--- src/rtl/parity_frame_serializer_pkg.sv ---
// Shared state encoding, output bundle and sizing helpers for the parity frame serializer.
package parity_frame_serializer_pkg;

  typedef enum logic [1:0] {
    ST_IDLE   = 2'd0,
    ST_SHIFT  = 2'd1,
    ST_PARITY = 2'd2,
    ST_GAP    = 2'd3
  } pfs_state_e;

  typedef struct packed {
    logic seq;
    logic vld;
    logic start;
    logic last;
  } pfs_out_t;

  localparam int DEF_WIDTH      = 8;
  localparam int DEF_ADD_PARITY = 1;
  localparam int DEF_IDLE_GAP   = 0;
  localparam int GAP_CNT_W      = 8;

  // Cycles occupied by one frame on the serial side.
  function automatic int frame_len(input int width, input int add_parity);
    return width + ((add_parity != 0) ? 1 : 0);
  endfunction

  function automatic int cnt_width(input int width);
    return (width < 1) ? 1 : $clog2(width + 1);
  endfunction

endpackage

--- src/rtl/parity_frame_serializer_if.sv ---
// Word-side handshake plus serial-side frame signals of the parity frame serializer.
interface parity_frame_serializer_if
  import parity_frame_serializer_pkg::*;
#(
  parameter int WIDTH = DEF_WIDTH
);
  logic [WIDTH-1:0] wordIn;
  logic             wordValid;
  logic             wordReady;
  logic             seqOut;
  logic             seqValid;
  logic             frameStart;
  logic             frameLast;

  modport master (
    output wordIn,
    output wordValid,
    input  wordReady,
    input  seqOut,
    input  seqValid,
    input  frameStart,
    input  frameLast
  );

  modport slave (
    input  wordIn,
    input  wordValid,
    output wordReady,
    output seqOut,
    output seqValid,
    output frameStart,
    output frameLast
  );
endinterface

--- src/rtl/parity_frame_serializer.sv ---
// Serializes parallel words LSB-first, optionally appending an even-parity bit,
// with an optional idle gap between frames.
module parity_frame_serializer
  import parity_frame_serializer_pkg::*;
#(
  parameter int WIDTH      = DEF_WIDTH,
  parameter int ADD_PARITY = DEF_ADD_PARITY,
  parameter int IDLE_GAP   = DEF_IDLE_GAP
) (
  input  logic clk,
  input  logic rst,
  parity_frame_serializer_if.slave bus
);

  localparam int FRAME_LEN = frame_len(WIDTH, ADD_PARITY);
  localparam int CNT_W     = cnt_width(WIDTH);

  localparam logic [CNT_W-1:0]     DATA_LAST = CNT_W'(WIDTH - 1);
  localparam logic [CNT_W-1:0]     FINAL_IDX = CNT_W'(FRAME_LEN - 1);
  localparam logic [GAP_CNT_W-1:0] GAP_LOAD  = GAP_CNT_W'((IDLE_GAP >= 2) ? IDLE_GAP - 2 : 0);

  localparam logic [1:0] S_IDLE   = ST_IDLE;
  localparam logic [1:0] S_SHIFT  = ST_SHIFT;
  localparam logic [1:0] S_PARITY = ST_PARITY;
  localparam logic [1:0] S_GAP    = ST_GAP;

  logic [1:0]           r_state, w_state_nxt;
  logic [WIDTH-1:0]     r_shreg, w_shreg_nxt;
  logic [CNT_W-1:0]     r_cnt, w_cnt_nxt, w_cnt_inc;
  logic                 r_par, w_par_nxt;
  logic [GAP_CNT_W-1:0] r_gap, w_gap_nxt;
  pfs_out_t             r_out, w_out_nxt;
  logic                 w_final;
  logic                 w_ready;
  logic                 w_xfer;

  // r_cnt is the frame position of the bit currently on the output register,
  // so the parity cycle sits at position WIDTH.
  assign w_cnt_inc = r_cnt + CNT_W'(1);
  assign w_final   = ((r_state == S_SHIFT) || (r_state == S_PARITY)) && (r_cnt == FINAL_IDX);
  assign w_ready   = !rst && ((r_state == S_IDLE) || (w_final && (IDLE_GAP == 0)));
  assign w_xfer    = bus.wordValid && w_ready;

  always_comb begin
    w_state_nxt = r_state;
    w_shreg_nxt = r_shreg;
    w_cnt_nxt   = r_cnt;
    w_par_nxt   = r_par;
    w_gap_nxt   = r_gap;
    w_out_nxt   = '0;
    if (w_xfer) begin
      w_state_nxt     = S_SHIFT;
      w_shreg_nxt     = bus.wordIn >> 1;
      w_cnt_nxt       = '0;
      w_par_nxt       = bus.wordIn[0];
      w_out_nxt.seq   = bus.wordIn[0];
      w_out_nxt.vld   = 1'b1;
      w_out_nxt.start = 1'b1;
      w_out_nxt.last  = (FINAL_IDX == '0);
    end else if (w_final) begin
      // The Idle cycle that accepts the next word counts as the last gap cycle.
      w_state_nxt = (IDLE_GAP >= 2) ? S_GAP : S_IDLE;
      w_gap_nxt   = GAP_LOAD;
    end else begin
      case (r_state)
        S_SHIFT: begin
          w_cnt_nxt      = w_cnt_inc;
          w_out_nxt.vld  = 1'b1;
          w_out_nxt.last = (w_cnt_inc == FINAL_IDX);
          if (r_cnt == DATA_LAST) begin
            w_state_nxt   = S_PARITY;
            w_out_nxt.seq = r_par;
          end else begin
            w_out_nxt.seq = r_shreg[0];
            w_shreg_nxt   = r_shreg >> 1;
            w_par_nxt     = r_par ^ r_shreg[0];
          end
        end
        S_GAP: begin
          if (r_gap == '0) begin
            w_state_nxt = S_IDLE;
          end else begin
            w_gap_nxt = r_gap - GAP_CNT_W'(1);
          end
        end
        default: ;
      endcase
    end
  end

  always_ff @(posedge clk or posedge rst) begin
    if (rst) begin
      r_state <= S_IDLE;
      r_shreg <= '0;
      r_cnt   <= '0;
      r_par   <= 1'b0;
      r_gap   <= '0;
      r_out   <= '0;
    end else begin
      r_state <= w_state_nxt;
      r_shreg <= w_shreg_nxt;
      r_cnt   <= w_cnt_nxt;
      r_par   <= w_par_nxt;
      r_gap   <= w_gap_nxt;
      r_out   <= w_out_nxt;
    end
  end

  assign bus.wordReady  = w_ready;
  assign bus.seqOut     = r_out.seq;
  assign bus.seqValid   = r_out.vld;
  assign bus.frameStart = r_out.start;
  assign bus.frameLast  = r_out.last;

endmodule

--- src/flat_wrapper.sv ---
// flat-port wrapper written by rule: the top's interface ports become plain ports
module parity_frame_serializer_flat import parity_frame_serializer_pkg::*;
#(
  parameter int WIDTH      = DEF_WIDTH,
  parameter int ADD_PARITY = DEF_ADD_PARITY,
  parameter int IDLE_GAP   = DEF_IDLE_GAP
)
  (clk, rst, bus_wordIn, bus_wordValid, bus_wordReady, bus_seqOut, bus_seqValid, bus_frameStart, bus_frameLast);
  parity_frame_serializer_if #(.WIDTH(WIDTH)) bus_i ();
  input  logic clk;
  input  logic rst;
  input wire logic [$bits(bus_i.wordIn)-1:0] bus_wordIn;
  input wire logic [$bits(bus_i.wordValid)-1:0] bus_wordValid;
  output wire logic [$bits(bus_i.wordReady)-1:0] bus_wordReady;
  output wire logic [$bits(bus_i.seqOut)-1:0] bus_seqOut;
  output wire logic [$bits(bus_i.seqValid)-1:0] bus_seqValid;
  output wire logic [$bits(bus_i.frameStart)-1:0] bus_frameStart;
  output wire logic [$bits(bus_i.frameLast)-1:0] bus_frameLast;
  assign bus_i.wordIn = bus_wordIn;
  assign bus_i.wordValid = bus_wordValid;
  assign bus_wordReady = bus_i.wordReady;
  assign bus_seqOut = bus_i.seqOut;
  assign bus_seqValid = bus_i.seqValid;
  assign bus_frameStart = bus_i.frameStart;
  assign bus_frameLast = bus_i.frameLast;
  parity_frame_serializer #(.WIDTH(WIDTH), .ADD_PARITY(ADD_PARITY), .IDLE_GAP(IDLE_GAP)) u_core (.clk(clk), .rst(rst), .bus(bus_i));
endmodule
--- config.mk ---
export PLATFORM = asap7
export DESIGN_NAME = parity_frame_serializer_flat
export DESIGN_NICKNAME = d
export VERILOG_FILES = /design/src/rtl/parity_frame_serializer_pkg.sv /design/src/rtl/parity_frame_serializer_if.sv /design/src/rtl/parity_frame_serializer.sv /design/src/flat_wrapper.sv
export SDC_FILE = /design/constraint.sdc
export NUM_CORES = 1
export LEC_CHECK = 0
export ABC_AREA = 1
export BUFFER_PORTS_ARGS = -buffer_cell BUFx2_ASAP7_75t_R
export CAP_MARGIN = 10
export CORE_MARGIN = 1
export CORE_UTILIZATION = 53
export CORNER = TC
export DETAILED_ROUTE_END_ITERATION = 6
export PLACE_DENSITY = 0.8
export SLEW_MARGIN = 25
export SYNTH_ARGS = -nofsm -noshare
export SYNTH_HDL_FRONTEND = slang
export SYNTH_SLANG_ARGS = --single-unit
--- constraint.sdc ---
# times in ps, capacitances in fF
create_clock -name clk -period 280 [get_ports clk]
set_clock_uncertainty 10 [all_clocks]
set_input_delay 42 -clock clk [delete_from_list [all_inputs] [get_ports clk]]
set_output_delay 42 -clock clk [all_outputs]
set_load 2 [all_outputs]
==> impl_results.html, run 1 <==
<table>
<tr><th>Metric</th><th>Value</th></tr>
<tr><th colspan="2">STA</th></tr>
<tr><td>Worst-margin pin slew</td><td>about 88 ps</td></tr>
<tr><td>Pins over their slew limit</td><td>0</td></tr>
<tr><td>Fmax</td><td>~3500 MHz</td></tr>
<tr><td>Fin crit period</td><td>about 280 ps</td></tr>
<tr><td>Worst setup slack after layout</td><td>-3.078 ps</td></tr>
<tr><td>Setup repair after global routing missed its margin</td><td>yes</td></tr>
<tr><td>Fraction of the cycle the final worst path needs</td><td>101.1%</td></tr>
<tr><td>Slew Limit Headroom</td><td>72.53%</td></tr>
<tr><td>Number of hold violations in the final report</td><td>0</td></tr>
<tr><td>Setup-violating endpoint count in the final report</td><td>1</td></tr>
<tr><td>Post-route setup TNS</td><td>-3.078 ps</td></tr>
<tr><th colspan="2">Clock network</th></tr>
<tr><td>Clock buffer depth</td><td>2</td></tr>
<tr><td>CTS tree</td><td>built</td></tr>
<tr><td>Clk pin slew, worst setup/hold paths</td><td>between 40 and 50 ps</td></tr>
<tr><td>Root Driver</td><td>BUFx2</td></tr>
<tr><td>CTS Buf Count</td><td>3</td></tr>
<tr><td>Deepest level of the CTS H-tree</td><td>1</td></tr>
<tr><td>Clock net sink count</td><td>26</td></tr>
<tr><td>Clock latency of the later-clocked register in the worst-skew pair</td><td>between 50 and 60 ps</td></tr>
<tr><th colspan="2">Setup path</th></tr>
<tr><td>Critical Path Source Type</td><td>register</td></tr>
<tr><td>Terminus of the critical flop-to-flop path</td><td>u_core.r_par$_DFFE_PP0P_</td></tr>
<tr><td>Crit path kind</td><td>reg -&gt; out</td></tr>
<tr><td>Internal reg-to-reg setup slack</td><td>approximately 4.1 ps</td></tr>
<tr><td>Cells along the critical path</td><td>NOR2x1 &gt; INVx2 &gt; AOI21x1 &gt; NOR2x1 &gt; BUFx3</td></tr>
<tr><td>CP bufs+invs</td><td>2</td></tr>
<tr><td>Crit-path leading delay family</td><td>flip-flops</td></tr>
<tr><td>Stages on the worst setup path</td><td>5</td></tr>
<tr><td>Reg-to-reg startpoint</td><td>u_core.r_state[1]$_DFFE_PP0P_</td></tr>
<tr><td>Destination of the critical timing path</td><td>bus_wordReady</td></tr>
<tr><td>Most Frequent Cell on Critical Path</td><td>NOR2x1</td></tr>
<tr><td>Data arrival time of the worst path</td><td>roughly 230 ps</td></tr>
<tr><td>Top fanout value on the critical path</td><td>4</td></tr>
<tr><td>Required time worst endpoint</td><td>228 ps</td></tr>
<tr><td>Max incr delay on CP</td><td>approximately 84 ps</td></tr>
<tr><td>Category of the worst setup path capture point</td><td>output pin</td></tr>
<tr><td>Critical-path top delay cell</td><td>DFFASRHQNx1</td></tr>
<tr><td>Number of cells on the worst reg-to-reg path</td><td>8</td></tr>
<tr><td>Startpoint of the most critical setup path</td><td>u_core.r_state[0]$_DFFE_PP0P_</td></tr>
<tr><th colspan="2">Floorplan</th></tr>
<tr><td>Floorplan core area</td><td>between 30 and 40 sq um</td></tr>
<tr><td>Total die area</td><td>roughly 70 sq um</td></tr>
<tr><td>Initial standard-cell utilization of the core</td><td>55.43%</td></tr>
<tr><td>Die Y-Extent</td><td>between 8 and 9 um</td></tr>
<tr><td>Width of the chip</td><td>~8.5 um</td></tr>
<tr><td>Std-Cell Rows</td><td>23</td></tr>
<tr><td>Top-level port count</td><td>16</td></tr>
<tr><th colspan="2">Power and ir drop</th></tr>
<tr><td>Overall power consumption</td><td>0.0006746 W</td></tr>
<tr><td>Worst VDD drop</td><td>~8 mV</td></tr>
<tr><td>Net Sw Frac</td><td>between 40% and 50%</td></tr>
<tr><td>Flop pwr share</td><td>a little over 30%</td></tr>
<tr><td>Leakage power</td><td>around 20 nW</td></tr>
<tr><td>Cell internal power dissipation</td><td>between 0.0003 and 0.0004 W</td></tr>
<tr><td>Net switching component of the power</td><td>0.0002981 W</td></tr>
<tr><td>Clock network fraction of total power</td><td>8.3%</td></tr>
<tr><td>Combinational fraction of design power</td><td>between 60% and 70%</td></tr>
<tr><td>Power density over the cells</td><td>around 23,000 mW/mm^2</td></tr>
<tr><th colspan="2">GRT</th></tr>
<tr><td>Global-route wire length before repair</td><td>652 um</td></tr>
<tr><td>Pin count of the biggest net entering global routing</td><td>18</td></tr>
<tr><td>Gr ovfl total</td><td>0</td></tr>
<tr><td>Total GRT Usage</td><td>between 7 and 8%</td></tr>
<tr><td>Number of global-route vias before repair</td><td>1,521</td></tr>
<tr><th colspan="2">Run status</th></tr>
<tr><td>Failing checks</td><td>negative setup slack</td></tr>
<tr><td>Status</td><td>finished, violations left</td></tr>
<tr><th colspan="2">Drt</th></tr>
<tr><td>Initial detailed-routing violation count</td><td>43</td></tr>
<tr><td>Via count</td><td>between 1,500 and 2,000</td></tr>
<tr><td>M2 WL</td><td>133 um</td></tr>
<tr><td>TritonRoute pass-1 iters</td><td>2</td></tr>
<tr><td>DR WL M3</td><td>221 um</td></tr>
<tr><td>Detailed-route DRC error count</td><td>0</td></tr>
<tr><td>Number of nets still failing antenna checks after routing</td><td>0</td></tr>
<tr><td>Via density per instance</td><td>5.521</td></tr>
<tr><td>Routed WL</td><td>roughly 390 um</td></tr>
<tr><td>M4 routed WL</td><td>around 24 um</td></tr>
<tr><td>Wirelength per Cell</td><td>1.404 um</td></tr>
<tr><th colspan="2">Synthesis</th></tr>
<tr><td>Mapped Area</td><td>around 22 sq um</td></tr>
<tr><td>Number of distinct standard cells referenced by the synthesized netlist</td><td>22</td></tr>
<tr><td>Register area share after synthesis</td><td>between 40% and 50%</td></tr>
<tr><td>Avg Cell Area, Syn</td><td>between 0.1 and 0.15 sq um</td></tr>
<tr><td>Yosys Warn Count</td><td>1</td></tr>
<tr><td>Number of register bits inferred by synthesis</td><td>26</td></tr>
<tr><td>Synthesized netlist cell count</td><td>roughly 160</td></tr>
<tr><th colspan="2">Placement</th></tr>
<tr><td>Total of buffers placed on input and output ports</td><td>15</td></tr>
<tr><td>HPWL Detailed</td><td>between 200 and 300 um</td></tr>
<tr><td>Routability congestion estimate from global placement</td><td>0.5042</td></tr>
<tr><th colspan="2">Cells and area</th></tr>
<tr><td>Most used cells in the layout excluding fill and tap cells</td><td>DFFASRHQNx1, TIEHIx1, INVx1</td></tr>
<tr><td>Multi-input logic area</td><td>11.02 sq um</td></tr>
<tr><td>Share of cells above drive strength 1</td><td>around a third</td></tr>
<tr><td>Final antenna diode count</td><td>0</td></tr>
<tr><td>Net total in the final layout</td><td>approximately 250</td></tr>
<tr><td>Fill cells</td><td>roughly 200</td></tr>
<tr><td>Area growth, synth to finish</td><td>31.64%</td></tr>
<tr><td>FF+latch area</td><td>9.856 sq um</td></tr>
<tr><th colspan="2">Worst hold path</th></tr>
<tr><td>Type of the worst min-delay path</td><td>in -&gt; reg</td></tr>
<tr><td>Worst hold stages</td><td>4</td></tr>
<tr><th colspan="2">Run</th></tr>
<tr><td>Max-capacitance violation count</td><td>0</td></tr>
</table>
-- cell usage after synthesis (all sizes together) --
master | count | area share (%)
INV | 30 | 6.2
DFFASRHQN | 26 | 45
NOR2 | 20 | 8.7
OAI21 | 18 | 9.5
NAND2 | 16 | 6.9
AO21 | 11 | 4.4
AOI21 | 11 | 5.8
AND2 | 8 | 3.2
AND3 | 4 | 1.6
OR3 | 4 | 1.6
NAND3 | 3 | 2.2
NOR3 | 2 | 2.0
XOR2 | 2 | 1.5
AND4 | 1 | 0.46
OAI22 | 1 | 0.66
TIEHI | 1 | 0.20
XNOR2 | 1 | 0.73
-- metrics by stage --
step,instance area [sq um],hold slack (ps),instances,setup slack [ps],utilization [%]
floorplan,23.21,36.49,184,4.181,-
global placement,26.49,46.69,254,8.233,66.39
detailed placement,26.49,47.37,254,2.122,66.39
CTS,28.52,8.251,277,-17.93,71.47
global route,29.12,7.367,280,-11.60,72.96
finish,29.12,8.589,280,-3.078,72.96
-- cell families after synthesis --
kind of cell | share of synthesized area (%)
other | 0.1978
xor gates and xnor gates | 2.175
and+or+nand+nor | 26.57
DFF | 44.56
buffers and inverters | 6.196
AOI/OAI and AO/OA | 20.30
-- cell type report --
type / count / area share [%]
Clock buffer: 4 / 1.352
Inverter: 30 / 4.857
Multi-Input combinational cell: 102 / 37.86
Sequential cell: 26 / 33.85
Tap cell: 46 / 4.607
Tie cell: 26 / 3.906
Timing Repair Buffer: 46 / 13.57
-- worst register-to-register path, stage delays in order, from the launching register on --
cell and delay (ps):
DFFASRHQNx1 73, BUFx3 28, AND2x4 21, INVx1 17
OAI21x1 22, NAND3x1 45, NOR2x1 29, NOR2x1 18
NOR2x1 12
-- flip-flops by register name (all words and copies together) (netlist names) --
signal	cells
u_core.bus.frameLast	1
u_core.r_state	2
u_core.bus.frameStart	1
u_core.bus.seqOut	1
u_core.bus.seqValid	1
u_core.r_gap	8
u_core.r_shreg	7
u_core.r_par	1
u_core.r_cnt	4
-- per-layer routing --
layer | GRT usage, % | up-vias | share of wire [%]
M7 | 0 | - | 0
M6 | 0 | 0 | 0
M5 | 1.953 | 0 | 3.3
M4 | 1.561 | 11 | 6.1
M3 | 16.58 | 64 | 56
M2 | 15.33 | 846 | 34
M1 | - | 625 | -
-- worst min-delay path by stage --
stage	start	endpoint	slack (ps)
final	bus_wordIn[7]	u_core.r_shreg[6]$_DFFE_PP0P_	9
after global routing	bus_wordIn[7]	u_core.r_shreg[6]$_DFFE_PP0P_	7
after CTS	bus_wordValid	u_core.r_par$_DFFE_PP0P_	8
after detailed placement	u_core.r_shreg[5]$_DFFE_PP0P_	u_core.r_shreg[5]$_DFFE_PP0P_	47
after global placement	u_core.r_shreg[5]$_DFFE_PP0P_	u_core.r_shreg[5]$_DFFE_PP0P_	47
after floorplan	bus_wordIn[7]	u_core.r_shreg[6]$_DFFE_PP0P_	36
-- power groups by stage --
| stage | Sequential (W) | Clock (W) | Combinational (W) |
|---|---|---|---|
| after floorplan | 0.000213 | 0 | 0.000284 |
| after global placement | 0.000212 | 0 | 0.000336 |
| after detailed placement | 0.000214 | 0 | 0.000342 |
| after CTS | 0.000207 | 0.0000563 | 0.000384 |
| after global routing | 0.000211 | 0.0000585 | 0.000430 |
| final | 0.000208 | 0.0000559 | 0.000411 |
-- what timing repair did --
action / in CTS / in global routing
hold buffers: 7 / 0
pin swaps: 5 / 5
resized for setup: 2 / 9
setup buffers: 12 / 3
endpoints found under the hold margin: 7 / 0
endpoints found under the setup margin: 8 / 9
Note: power is estimated with default switching activity, not from simulation.
==> run 2, diff against run 1 <==
Settings changed: PLACE_DENSITY 0.8 to 0.77.
==> run 2 against run 1 <==
  * The flow still finishes with violations (negative setup slack)
  * Setup slack better by 2.0 ps
  * Combinational power is 4.9% lower
  * Sequential cell count unchanged
  * Power decreased by 5.4%
  * Core utilization decreased by 1.5 points
  * Cell area down 2.1%
  * Register-to-register slack worse by 3 ps
  * Wire length down 5.6%
  * Worst hold slack gained 0.33 ps
  * Die area is the same
  * Critical path type unchanged
  * Largest cell class unchanged
  * Largest power group unchanged
  * Highest routed layer unchanged
==> impl_results.html, run 2 (synthesized netlist as in run 1, its figures left out) <==
<table>
<tr><th>Metric</th><th>Value</th></tr>
<tr><th colspan="2">Drt</th></tr>
<tr><td>Via density per instance</td><td>5.583 (+1.1%)</td></tr>
<tr><td>Via count</td><td>1,552 (+0.39%)</td></tr>
<tr><td>Number of nets still failing antenna checks after routing</td><td>0 (unchanged)</td></tr>
<tr><td>Detailed-route DRC error count</td><td>0 (unchanged)</td></tr>
<tr><td>Wirelength per Cell</td><td>1.335 um (-4.9%)</td></tr>
<tr><td>Routed WL</td><td>371 um (-5.6%)</td></tr>
<tr><td>Initial detailed-routing violation count</td><td>35 (-19%)</td></tr>
<tr><td>TritonRoute pass-1 iters</td><td>2 (unchanged)</td></tr>
<tr><th colspan="2">GRT</th></tr>
<tr><td>Gr ovfl total</td><td>0 (unchanged)</td></tr>
<tr><td>Pin count of the biggest net entering global routing</td><td>19 (+1)</td></tr>
<tr><td>M4 capacity usage during global routing</td><td>1.921% (+0.36 points)</td></tr>
<tr><td>Number of global-route vias before repair</td><td>1,481 (-2.6%)</td></tr>
<tr><td>Global-route wire length before repair</td><td>637 um (-2.3%)</td></tr>
<tr><td>Most congested layer reported by global routing</td><td>M2</td></tr>
<tr><td>GR Util M2</td><td>15.31% (-0.021 points)</td></tr>
<tr><td>M3 routing resource usage after global routing</td><td>15.01% (-1.6 points)</td></tr>
<tr><td>Total GRT Usage</td><td>7.056% (-0.27 points)</td></tr>
<tr><th colspan="2">Worst hold path</th></tr>
<tr><td>Type of the worst min-delay path</td><td>in -&gt; reg</td></tr>
<tr><td>Worst hold stages</td><td>4 (unchanged)</td></tr>
<tr><td>Hold Crit Endpoint</td><td>u_core.r_par$_DFFE_PP0P_</td></tr>
<tr><td>Startpoint of the tightest hold check path</td><td>bus_wordValid</td></tr>
<tr><th colspan="2">Placement</th></tr>
<tr><td>Placed inst area</td><td>26.43 sq um (-0.22%)</td></tr>
<tr><td>HPWL Detailed</td><td>289.2 um (-3.5%)</td></tr>
<tr><td>Total of buffers placed on input and output ports</td><td>15 (unchanged)</td></tr>
<tr><td>Routability congestion estimate from global placement</td><td>0.5188 (+2.9%)</td></tr>
<tr><th colspan="2">Run status</th></tr>
<tr><td>Status</td><td>finished, violations left</td></tr>
<tr><td>Failing checks</td><td>negative setup slack</td></tr>
<tr><th colspan="2">Power and ir drop</th></tr>
<tr><td>Flop pwr share</td><td>32.2% (+1.4 points)</td></tr>
<tr><td>Worst VDD drop</td><td>7.537 mV (-4.3%)</td></tr>
<tr><td>Clock network fraction of total power</td><td>6.6% (-1.7 points)</td></tr>
<tr><td>Net switching component of the power</td><td>0.0002871 W (-3.7%)</td></tr>
<tr><td>Net Sw Frac</td><td>44.98% (+0.79 points)</td></tr>
<tr><td>Overall power consumption</td><td>0.0006383 W (-5.4%)</td></tr>
<tr><td>Leakage power</td><td>19.33 nW (-4.8%)</td></tr>
<tr><td>Cell internal power dissipation</td><td>0.0003512 W (-6.7%)</td></tr>
<tr><td>Power density over the cells</td><td>22,390 mW/mm^2 (-3.3%)</td></tr>
<tr><td>Combinational fraction of design power</td><td>61.2% (+0.3 points)</td></tr>
<tr><th colspan="2">Clock network</th></tr>
<tr><td>CTS tree</td><td>built</td></tr>
<tr><td>Clock latency of the later-clocked register in the worst-skew pair</td><td>50 ps (about the same)</td></tr>
<tr><td>Root Driver</td><td>BUFx2</td></tr>
<tr><td>Clock net sink count</td><td>26 (unchanged)</td></tr>
<tr><td>CTS Buf Count</td><td>3 (unchanged)</td></tr>
<tr><td>Clock buffer depth</td><td>2 (unchanged)</td></tr>
<tr><td>Clk pin slew, worst setup/hold paths</td><td>42 ps (-3 ps)</td></tr>
<tr><td>Deepest level of the CTS H-tree</td><td>1 (unchanged)</td></tr>
<tr><th colspan="2">Floorplan</th></tr>
<tr><td>Die Y-Extent</td><td>8.460 um (unchanged)</td></tr>
<tr><td>Initial standard-cell utilization of the core</td><td>55.43% (unchanged)</td></tr>
<tr><td>Floorplan core area</td><td>39.91 sq um (unchanged)</td></tr>
<tr><td>Top-level port count</td><td>16 (unchanged)</td></tr>
<tr><td>Width of the chip</td><td>8.460 um (unchanged)</td></tr>
<tr><td>Total die area</td><td>71.57 sq um (unchanged)</td></tr>
<tr><td>Std-Cell Rows</td><td>23 (unchanged)</td></tr>
<tr><th colspan="2">Cells and area</th></tr>
<tr><td>Registers with the most flip-flops</td><td>u_core.r_gap x8, u_core.r_shreg x7, u_core.r_cnt x4</td></tr>
<tr><td>Net total in the final layout</td><td>245 (-0.41%)</td></tr>
<tr><td>Final antenna diode count</td><td>0 (unchanged)</td></tr>
<tr><td>FF+latch area</td><td>9.856 sq um (unchanged)</td></tr>
<tr><td>Largest register by flop count</td><td>u_core.r_gap</td></tr>
<tr><td>Most used cells in the layout excluding fill and tap cells</td><td>INVx1, DFFASRHQNx1, TIEHIx1</td></tr>
<tr><td>Fin area</td><td>28.50 sq um (-2.1%)</td></tr>
<tr><td>Largest register FFs</td><td>8 (unchanged)</td></tr>
<tr><td>Share of cells above drive strength 1</td><td>29.74% (-1.9 points)</td></tr>
<tr><td>Area growth, synth to finish</td><td>28.87%</td></tr>
<tr><td>Fill cells</td><td>198 (-2.5%)</td></tr>
<tr><td>Multi-input logic area</td><td>10.91 sq um (-1.1%)</td></tr>
<tr><td>Utilization after layout</td><td>71.43% (-1.5 points)</td></tr>
<tr><th colspan="2">Setup path</th></tr>
<tr><td>Number of cells on the worst reg-to-reg path</td><td>10 (+2)</td></tr>
<tr><td>Most Frequent Cell on Critical Path</td><td>BUFx3</td></tr>
<tr><td>Critical Path Source Type</td><td>register</td></tr>
<tr><td>Internal reg-to-reg setup slack</td><td>1 ps (-3 ps)</td></tr>
<tr><td>Reg-to-reg startpoint</td><td>u_core.r_state[1]$_DFFE_PP0P_</td></tr>
<tr><td>Category of the worst setup path capture point</td><td>output pin</td></tr>
<tr><td>Critical-path top delay cell</td><td>DFFASRHQNx1</td></tr>
<tr><td>Max incr delay on CP</td><td>69 ps (-16 ps)</td></tr>
<tr><td>Required time worst endpoint</td><td>228 ps (about the same)</td></tr>
<tr><td>Cells along the critical path</td><td>BUFx3 &gt; NAND2x2 &gt; NOR2x2 &gt; AOI21x1 &gt; NOR2x1 &gt; BUFx3</td></tr>
<tr><td>Crit path kind</td><td>reg -&gt; out</td></tr>
<tr><td>Data arrival time of the worst path</td><td>229 ps (-2 ps)</td></tr>
<tr><td>Terminus of the critical flop-to-flop path</td><td>u_core.r_par$_DFFE_PP0P_</td></tr>
<tr><td>Top fanout value on the critical path</td><td>2 (-2)</td></tr>
<tr><th colspan="2">STA</th></tr>
<tr><td>Setup repair after global routing missed its margin</td><td>yes</td></tr>
<tr><td>Worst-margin pin slew</td><td>89.00 ps (+1.102 ps)</td></tr>
<tr><td>Pins over their slew limit</td><td>0 (unchanged)</td></tr>
<tr><td>Slew Limit Headroom</td><td>72.19% (-0.34 points)</td></tr>
<tr><td>Setup-violating endpoint count in the final report</td><td>1 (unchanged)</td></tr>
<tr><td>Fraction of the cycle the final worst path needs</td><td>100.4% (-0.71 points)</td></tr>
<tr><td>Fmax</td><td>3557 MHz (+0.70%)</td></tr>
<tr><td>Fin crit period</td><td>281.1 ps (-1.976 ps)</td></tr>
<tr><td>Worst setup slack after layout</td><td>-1.102 ps (+1.976 ps)</td></tr>
<tr><td>Number of hold violations in the final report</td><td>0 (unchanged)</td></tr>
<tr><th colspan="2">Run</th></tr>
<tr><td>Max-capacitance violation count</td><td>0 (unchanged)</td></tr>
</table>
-- run 2: changes by cell type in the layout (fill, tap and decap cells not counted), sizes merged --
cell,before,now
BUF,50,48
-- run 2: cell type report --
| class | count | area share (%) |
|---|---|---|
| clock buffers | 3 | 0.7673 |
| inverters | 30 | 4.859 |
| multi-input cells | 102 | 38.26 |
| flip-flops and latches | 26 | 34.58 |
| well taps | 46 | 4.706 |
| tie cells | 26 | 3.990 |
| repair buffers | 45 | 12.84 |
-- run 2: worst max-delay path: cells and delay by family, from the launching register on --
| kind | cells | cell delay, ps |
|---|---|---|
| AOI/OAI and AO/OA | 1 | 17 |
| buffers and inverters | 2 | 49 |
| DFF | 1 | 69 |
| and+or+nand+nor | 3 | 43 |
-- run 2: power by group through the flow --
stage	clock network [W]	registers (W)	logic, W
floorplan	0	0.000213	0.000284
global placement	0	0.000213	0.000335
detailed placement	0	0.000215	0.000341
CTS	0.0000424	0.000206	0.000381
global route	0.0000452	0.000208	0.000410
finish	0.0000419	0.000206	0.000391
-- run 2: how the worst max path moves through the flow --
stage                                  startpoint                             to  slack (ps)  cells after the start
floorplan             u_core.r_cnt[3]$_DFFE_PP0P_  u_core.r_shreg[0]$_DFFE_PP0P_           4                      7
finish                u_core.r_cnt[2]$_DFFE_PP0P_                  bus_wordReady          -1                      6
global route        u_core.r_state[1]$_DFFE_PP0P_                  bus_wordReady         -10                      5
CTS                   u_core.r_cnt[2]$_DFFE_PP0P_                  bus_wordReady         -17                      6
global placement      u_core.r_cnt[3]$_DFFE_PP0P_       u_core.r_par$_DFFE_PP0P_           7                      7
detailed placement    u_core.r_cnt[3]$_DFFE_PP0P_       u_core.r_par$_DFFE_PP0P_         0.6                      7
-- run 2: what timing repair did --
item,CTS,global route
pin swaps,4,2
setup buffers,11,3
resized for setup,2,2
endpoints found under the hold margin,7,0
hold buffers,7,0
setup endpoints to repair,4,9
-- run 2: per-stage QoR --
| stage | hold WS [ps] | setup TNS (ps) | setup slack, ps | cells |
|---|---|---|---|---|
| 3_5_place_dp | 47.37 | 0 | 0.6272 | 254 |
| 6_report | 8.914 | -1.102 | -1.102 | 278 |
| 5_1_grt | 8.151 | -46.19 | -9.827 | 278 |
| 3_3_place_gp | 46.55 | 0 | 6.717 | 254 |
| 4_1_cts | 8.699 | -17.49 | -17.49 | 275 |
| 2_1_floorplan | 36.49 | 0 | 4.181 | 184 |
-- run 2: routing by layer --
layer / wire, um / part of all wire, % / vias up
M1: - / - / 622
M2: 134 / 36 / 844
M3: 199 / 54 / 74
M4: 27 / 7.3 / 12
M5: 10 / 2.7 / 0
M6: 0 / 0 / 0
M7: 0 / 0 / -
==> run 3, diff against run 2 <==
Settings changed: BUFFER_PORTS_ARGS -buffer_cell BUFx2_ASAP7_75t_R to unset, CORE_UTILIZATION 53 to 56, DONT_BUFFER_PORTS set to 1.
==> run 3 against run 2 <==
  * The flow now finishes without violations
  * Sequential cell count stayed put
  * Register-to-register slack gained 6 ps
  * Global-route usage grew 0.14 points
  * Wire length increased by 2.2%
  * Sequential share of layout area is 0.071 points higher
  * Core utilization rose by 5.7 points
  * Combinational power is 3% higher
  * Setup slack better by 8.0 ps
  * Fmax is 2.9% higher
  * Critical path type is now reg -> reg
  * Largest cell class unchanged
==> impl_results.html, run 3 (synthesized netlist as in run 1, its figures left out) <==
<table>
<tr><th>Metric</th><th>Value</th></tr>
<tr><th colspan="2">Run status</th></tr>
<tr><td>Status</td><td>complete, no violations</td></tr>
<tr><th colspan="2">Drt</th></tr>
<tr><td>Number of nets still failing antenna checks after routing</td><td>0 (unchanged)</td></tr>
<tr><td>Via count</td><td>1,540 (-0.77%)</td></tr>
<tr><td>Routed WL</td><td>379 um (+2.2%)</td></tr>
<tr><td>Wirelength per Cell</td><td>1.388 um (+4.0%)</td></tr>
<tr><td>Initial detailed-routing violation count</td><td>3 (-91%)</td></tr>
<tr><td>Via density per instance</td><td>5.641 (+1.0%)</td></tr>
<tr><td>Detailed-route DRC error count</td><td>0 (unchanged)</td></tr>
<tr><td>TritonRoute pass-1 iters</td><td>2 (unchanged)</td></tr>
<tr><th colspan="2">Cells and area</th></tr>
<tr><td>Most used cells in the layout excluding fill and tap cells</td><td>DFFASRHQNx1, TIEHIx1, INVx1</td></tr>
<tr><td>Area growth, synth to finish</td><td>28.61%</td></tr>
<tr><td>Final antenna diode count</td><td>0 (unchanged)</td></tr>
<tr><td>Fill cells</td><td>176 (-11%)</td></tr>
<tr><td>Largest register by flop count</td><td>u_core.r_gap</td></tr>
<tr><td>Largest register FFs</td><td>8 (unchanged)</td></tr>
<tr><td>Registers with the most flip-flops</td><td>u_core.r_gap x8, u_core.r_shreg x7, u_core.r_cnt x4</td></tr>
<tr><td>Share of cells above drive strength 1</td><td>29.69% (-0.047 points)</td></tr>
<tr><td>Net total in the final layout</td><td>241 (-1.6%)</td></tr>
<tr><td>FF+latch area</td><td>9.856 sq um (unchanged)</td></tr>
<tr><td>Multi-input logic area</td><td>10.98 sq um (+0.67%)</td></tr>
<tr><th colspan="2">Floorplan</th></tr>
<tr><td>Top-level port count</td><td>16 (unchanged)</td></tr>
<tr><td>Width of the chip</td><td>8.284 um (-2.1%)</td></tr>
<tr><td>Std-Cell Rows</td><td>22 (-4.3%)</td></tr>
<tr><td>Total die area</td><td>68.62 sq um (-4.1%)</td></tr>
<tr><td>Floorplan core area</td><td>36.89 sq um (-7.6%)</td></tr>
<tr><td>Die Y-Extent</td><td>8.284 um (-2.1%)</td></tr>
<tr><td>Initial standard-cell utilization of the core</td><td>59.96% (+4.5 points)</td></tr>
<tr><th colspan="2">Clock network</th></tr>
<tr><td>Clk pin slew, worst setup/hold paths</td><td>45 ps (+3 ps)</td></tr>
<tr><td>Root Driver</td><td>BUFx2</td></tr>
<tr><td>Deepest level of the CTS H-tree</td><td>1 (unchanged)</td></tr>
<tr><td>Clock buffer depth</td><td>2 (unchanged)</td></tr>
<tr><td>Clock latency of the later-clocked register in the worst-skew pair</td><td>51 ps (about the same)</td></tr>
<tr><td>CTS tree</td><td>built</td></tr>
<tr><td>CTS Buf Count</td><td>3 (unchanged)</td></tr>
<tr><td>Clock net sink count</td><td>26 (unchanged)</td></tr>
<tr><th colspan="2">GRT</th></tr>
<tr><td>Gr ovfl total</td><td>0 (unchanged)</td></tr>
<tr><td>Pin count of the biggest net entering global routing</td><td>16 (-3)</td></tr>
<tr><td>Global-route wire length before repair</td><td>636 um (-0.16%)</td></tr>
<tr><td>Total GRT Usage</td><td>7.198% (+0.14 points)</td></tr>
<tr><td>Number of global-route vias before repair</td><td>1,485 (+0.27%)</td></tr>
<tr><th colspan="2">STA</th></tr>
<tr><td>Setup repair after global routing missed its margin</td><td>yes</td></tr>
<tr><td>Pins over their slew limit</td><td>0 (unchanged)</td></tr>
<tr><td>Slew Limit Headroom</td><td>72.51% (+0.32 points)</td></tr>
<tr><td>Post-route setup TNS</td><td>0 ps (+1.102 ps)</td></tr>
<tr><td>Worst-margin pin slew</td><td>87.98 ps (-1.019 ps)</td></tr>
<tr><td>Fraction of the cycle the final worst path needs</td><td>97.52% (-2.9 points)</td></tr>
<tr><td>Fmax</td><td>3662 MHz (+2.9%)</td></tr>
<tr><td>Number of hold violations in the final report</td><td>0 (unchanged)</td></tr>
<tr><td>Fin crit period</td><td>273.1 ps (-8.045 ps)</td></tr>
<tr><td>Setup-violating endpoint count in the final report</td><td>0 (-1)</td></tr>
<tr><th colspan="2">Setup path</th></tr>
<tr><td>Critical Path Source Type</td><td>register</td></tr>
<tr><td>Required time worst endpoint</td><td>306 ps (+78 ps)</td></tr>
<tr><td>Data arrival time of the worst path</td><td>299 ps (+70 ps)</td></tr>
<tr><td>Cells along the critical path</td><td>BUFx3 &gt; NOR2x1 &gt; INVx2 &gt; AOI21x1 &gt; BUFx3 &gt; NOR3x2 &gt; BUFx4f &gt; AOI21x1 &gt; BUFx2 &gt; OAI21x1</td></tr>
<tr><td>Critical-path top delay cell</td><td>DFFASRHQNx1</td></tr>
<tr><td>Top fanout value on the critical path</td><td>9 (+7)</td></tr>
<tr><td>Category of the worst setup path capture point</td><td>register</td></tr>
<tr><td>Crit path kind</td><td>reg -&gt; reg</td></tr>
<tr><td>Max incr delay on CP</td><td>69 ps (about the same)</td></tr>
<tr><th colspan="2">Placement</th></tr>
<tr><td>HPWL Detailed</td><td>284.4 um (-1.7%)</td></tr>
<tr><td>Total of buffers placed on input and output ports</td><td>0 (-15)</td></tr>
<tr><td>Routability congestion estimate from global placement</td><td>0.4986 (-3.9%)</td></tr>
<tr><th colspan="2">Power and ir drop</th></tr>
<tr><td>Overall power consumption</td><td>0.0006555 W (+2.7%)</td></tr>
<tr><td>Worst VDD drop</td><td>7.340 mV (-2.6%)</td></tr>
<tr><td>Power density over the cells</td><td>23,050 mW/mm^2 (+2.9%)</td></tr>
<tr><td>Leakage power</td><td>19.07 nW (-1.4%)</td></tr>
<tr><th colspan="2">Worst hold path</th></tr>
<tr><td>Type of the worst min-delay path</td><td>in -&gt; reg</td></tr>
<tr><th colspan="2">Run</th></tr>
<tr><td>Max-capacitance violation count</td><td>0 (unchanged)</td></tr>
</table>
run 3: per-stage QoR:
step	hold WS, ps	instances	utilization (%)	worst slack [ps]	instance area, sq um
after floorplan	36.49	184	-	4.181	23.21
after global placement	37.24	238	68.77	15.55	25.37
after detailed placement	37.41	238	68.77	11.09	25.37
after CTS	1.240	265	74.35	-7.312	27.43
after global routing	3.453	273	77.11	-3.840	28.45
final	2.277	273	77.11	6.944	28.45
run 3: report_power, final:
group | internal, W | total (W) | switching (W)
registers | 0.000165 | 0.000206 | 0.0000411
clock network | 0.0000127 | 0.0000463 | 0.0000335
logic | 0.000184 | 0.000403 | 0.000219
run 3: worst max-delay path, delay by kind of cell (launching register included):
kind	cells	cell delay, ps
simple gates	2	27
compound gates	3	37
buf+inv	5	113
flops	1	69
run 3: what timing repair did:
item                                    CTS  global route
endpoints found under the setup margin    1            11
hold endpoints to repair                 36             6
hold buffers                             17             1
setup buffers                             6             7
gates cloned                              0             0
resized for setup                         0             7
pin swaps                                 3             4
run 3: layout make-up:
class / count / share of cell area [%]
multi-input cells: 102 / 38.60
clock buffers: 3 / 0.7688
inverters: 30 / 4.921
repair buffers: 41 / 12.30
flip-flops and latches: 26 / 34.65
tie cells: 26 / 3.998
well taps: 44 / 4.511
clock inverters: 1 / 0.2563
run 3: path summary, 6_finish.rpt:
| path | startpoint | cells after the start | to | slack (ps) |
|---|---|---|---|---|
| max | u_core.r_state[1]$_DFFE_PP0P_ | 10 | u_core.r_shreg[4]$_DFFE_PP0P_ | 7 |
| min | bus_wordValid | 4 | u_core.r_par$_DFFE_PP0P_ | 2 |
| max reg2reg | u_core.r_state[1]$_DFFE_PP0P_ | 10 | u_core.r_shreg[4]$_DFFE_PP0P_ | 7 |
| min reg2reg | u_core.r_shreg[5]$_DFFE_PP0P_ | 1 | u_core.r_shreg[5]$_DFFE_PP0P_ | 44 |
| max in group asynchronous | rst | 3 | u_core.bus.frameLast$_DFF_PP0_ | 219 |
| min in group asynchronous | rst | 3 | u_core.r_cnt[0]$_DFFE_PP0P_ | 14 |
run 3: routing by layer:
layer	up-vias	track usage [%]	routed length (um)
M5	0	1.661	10
M3	81	16.01	199
M4	11	2.255	35
M1	614	-	-
M7	-	0	0
M2	834	14.86	133
M6	0	0	0
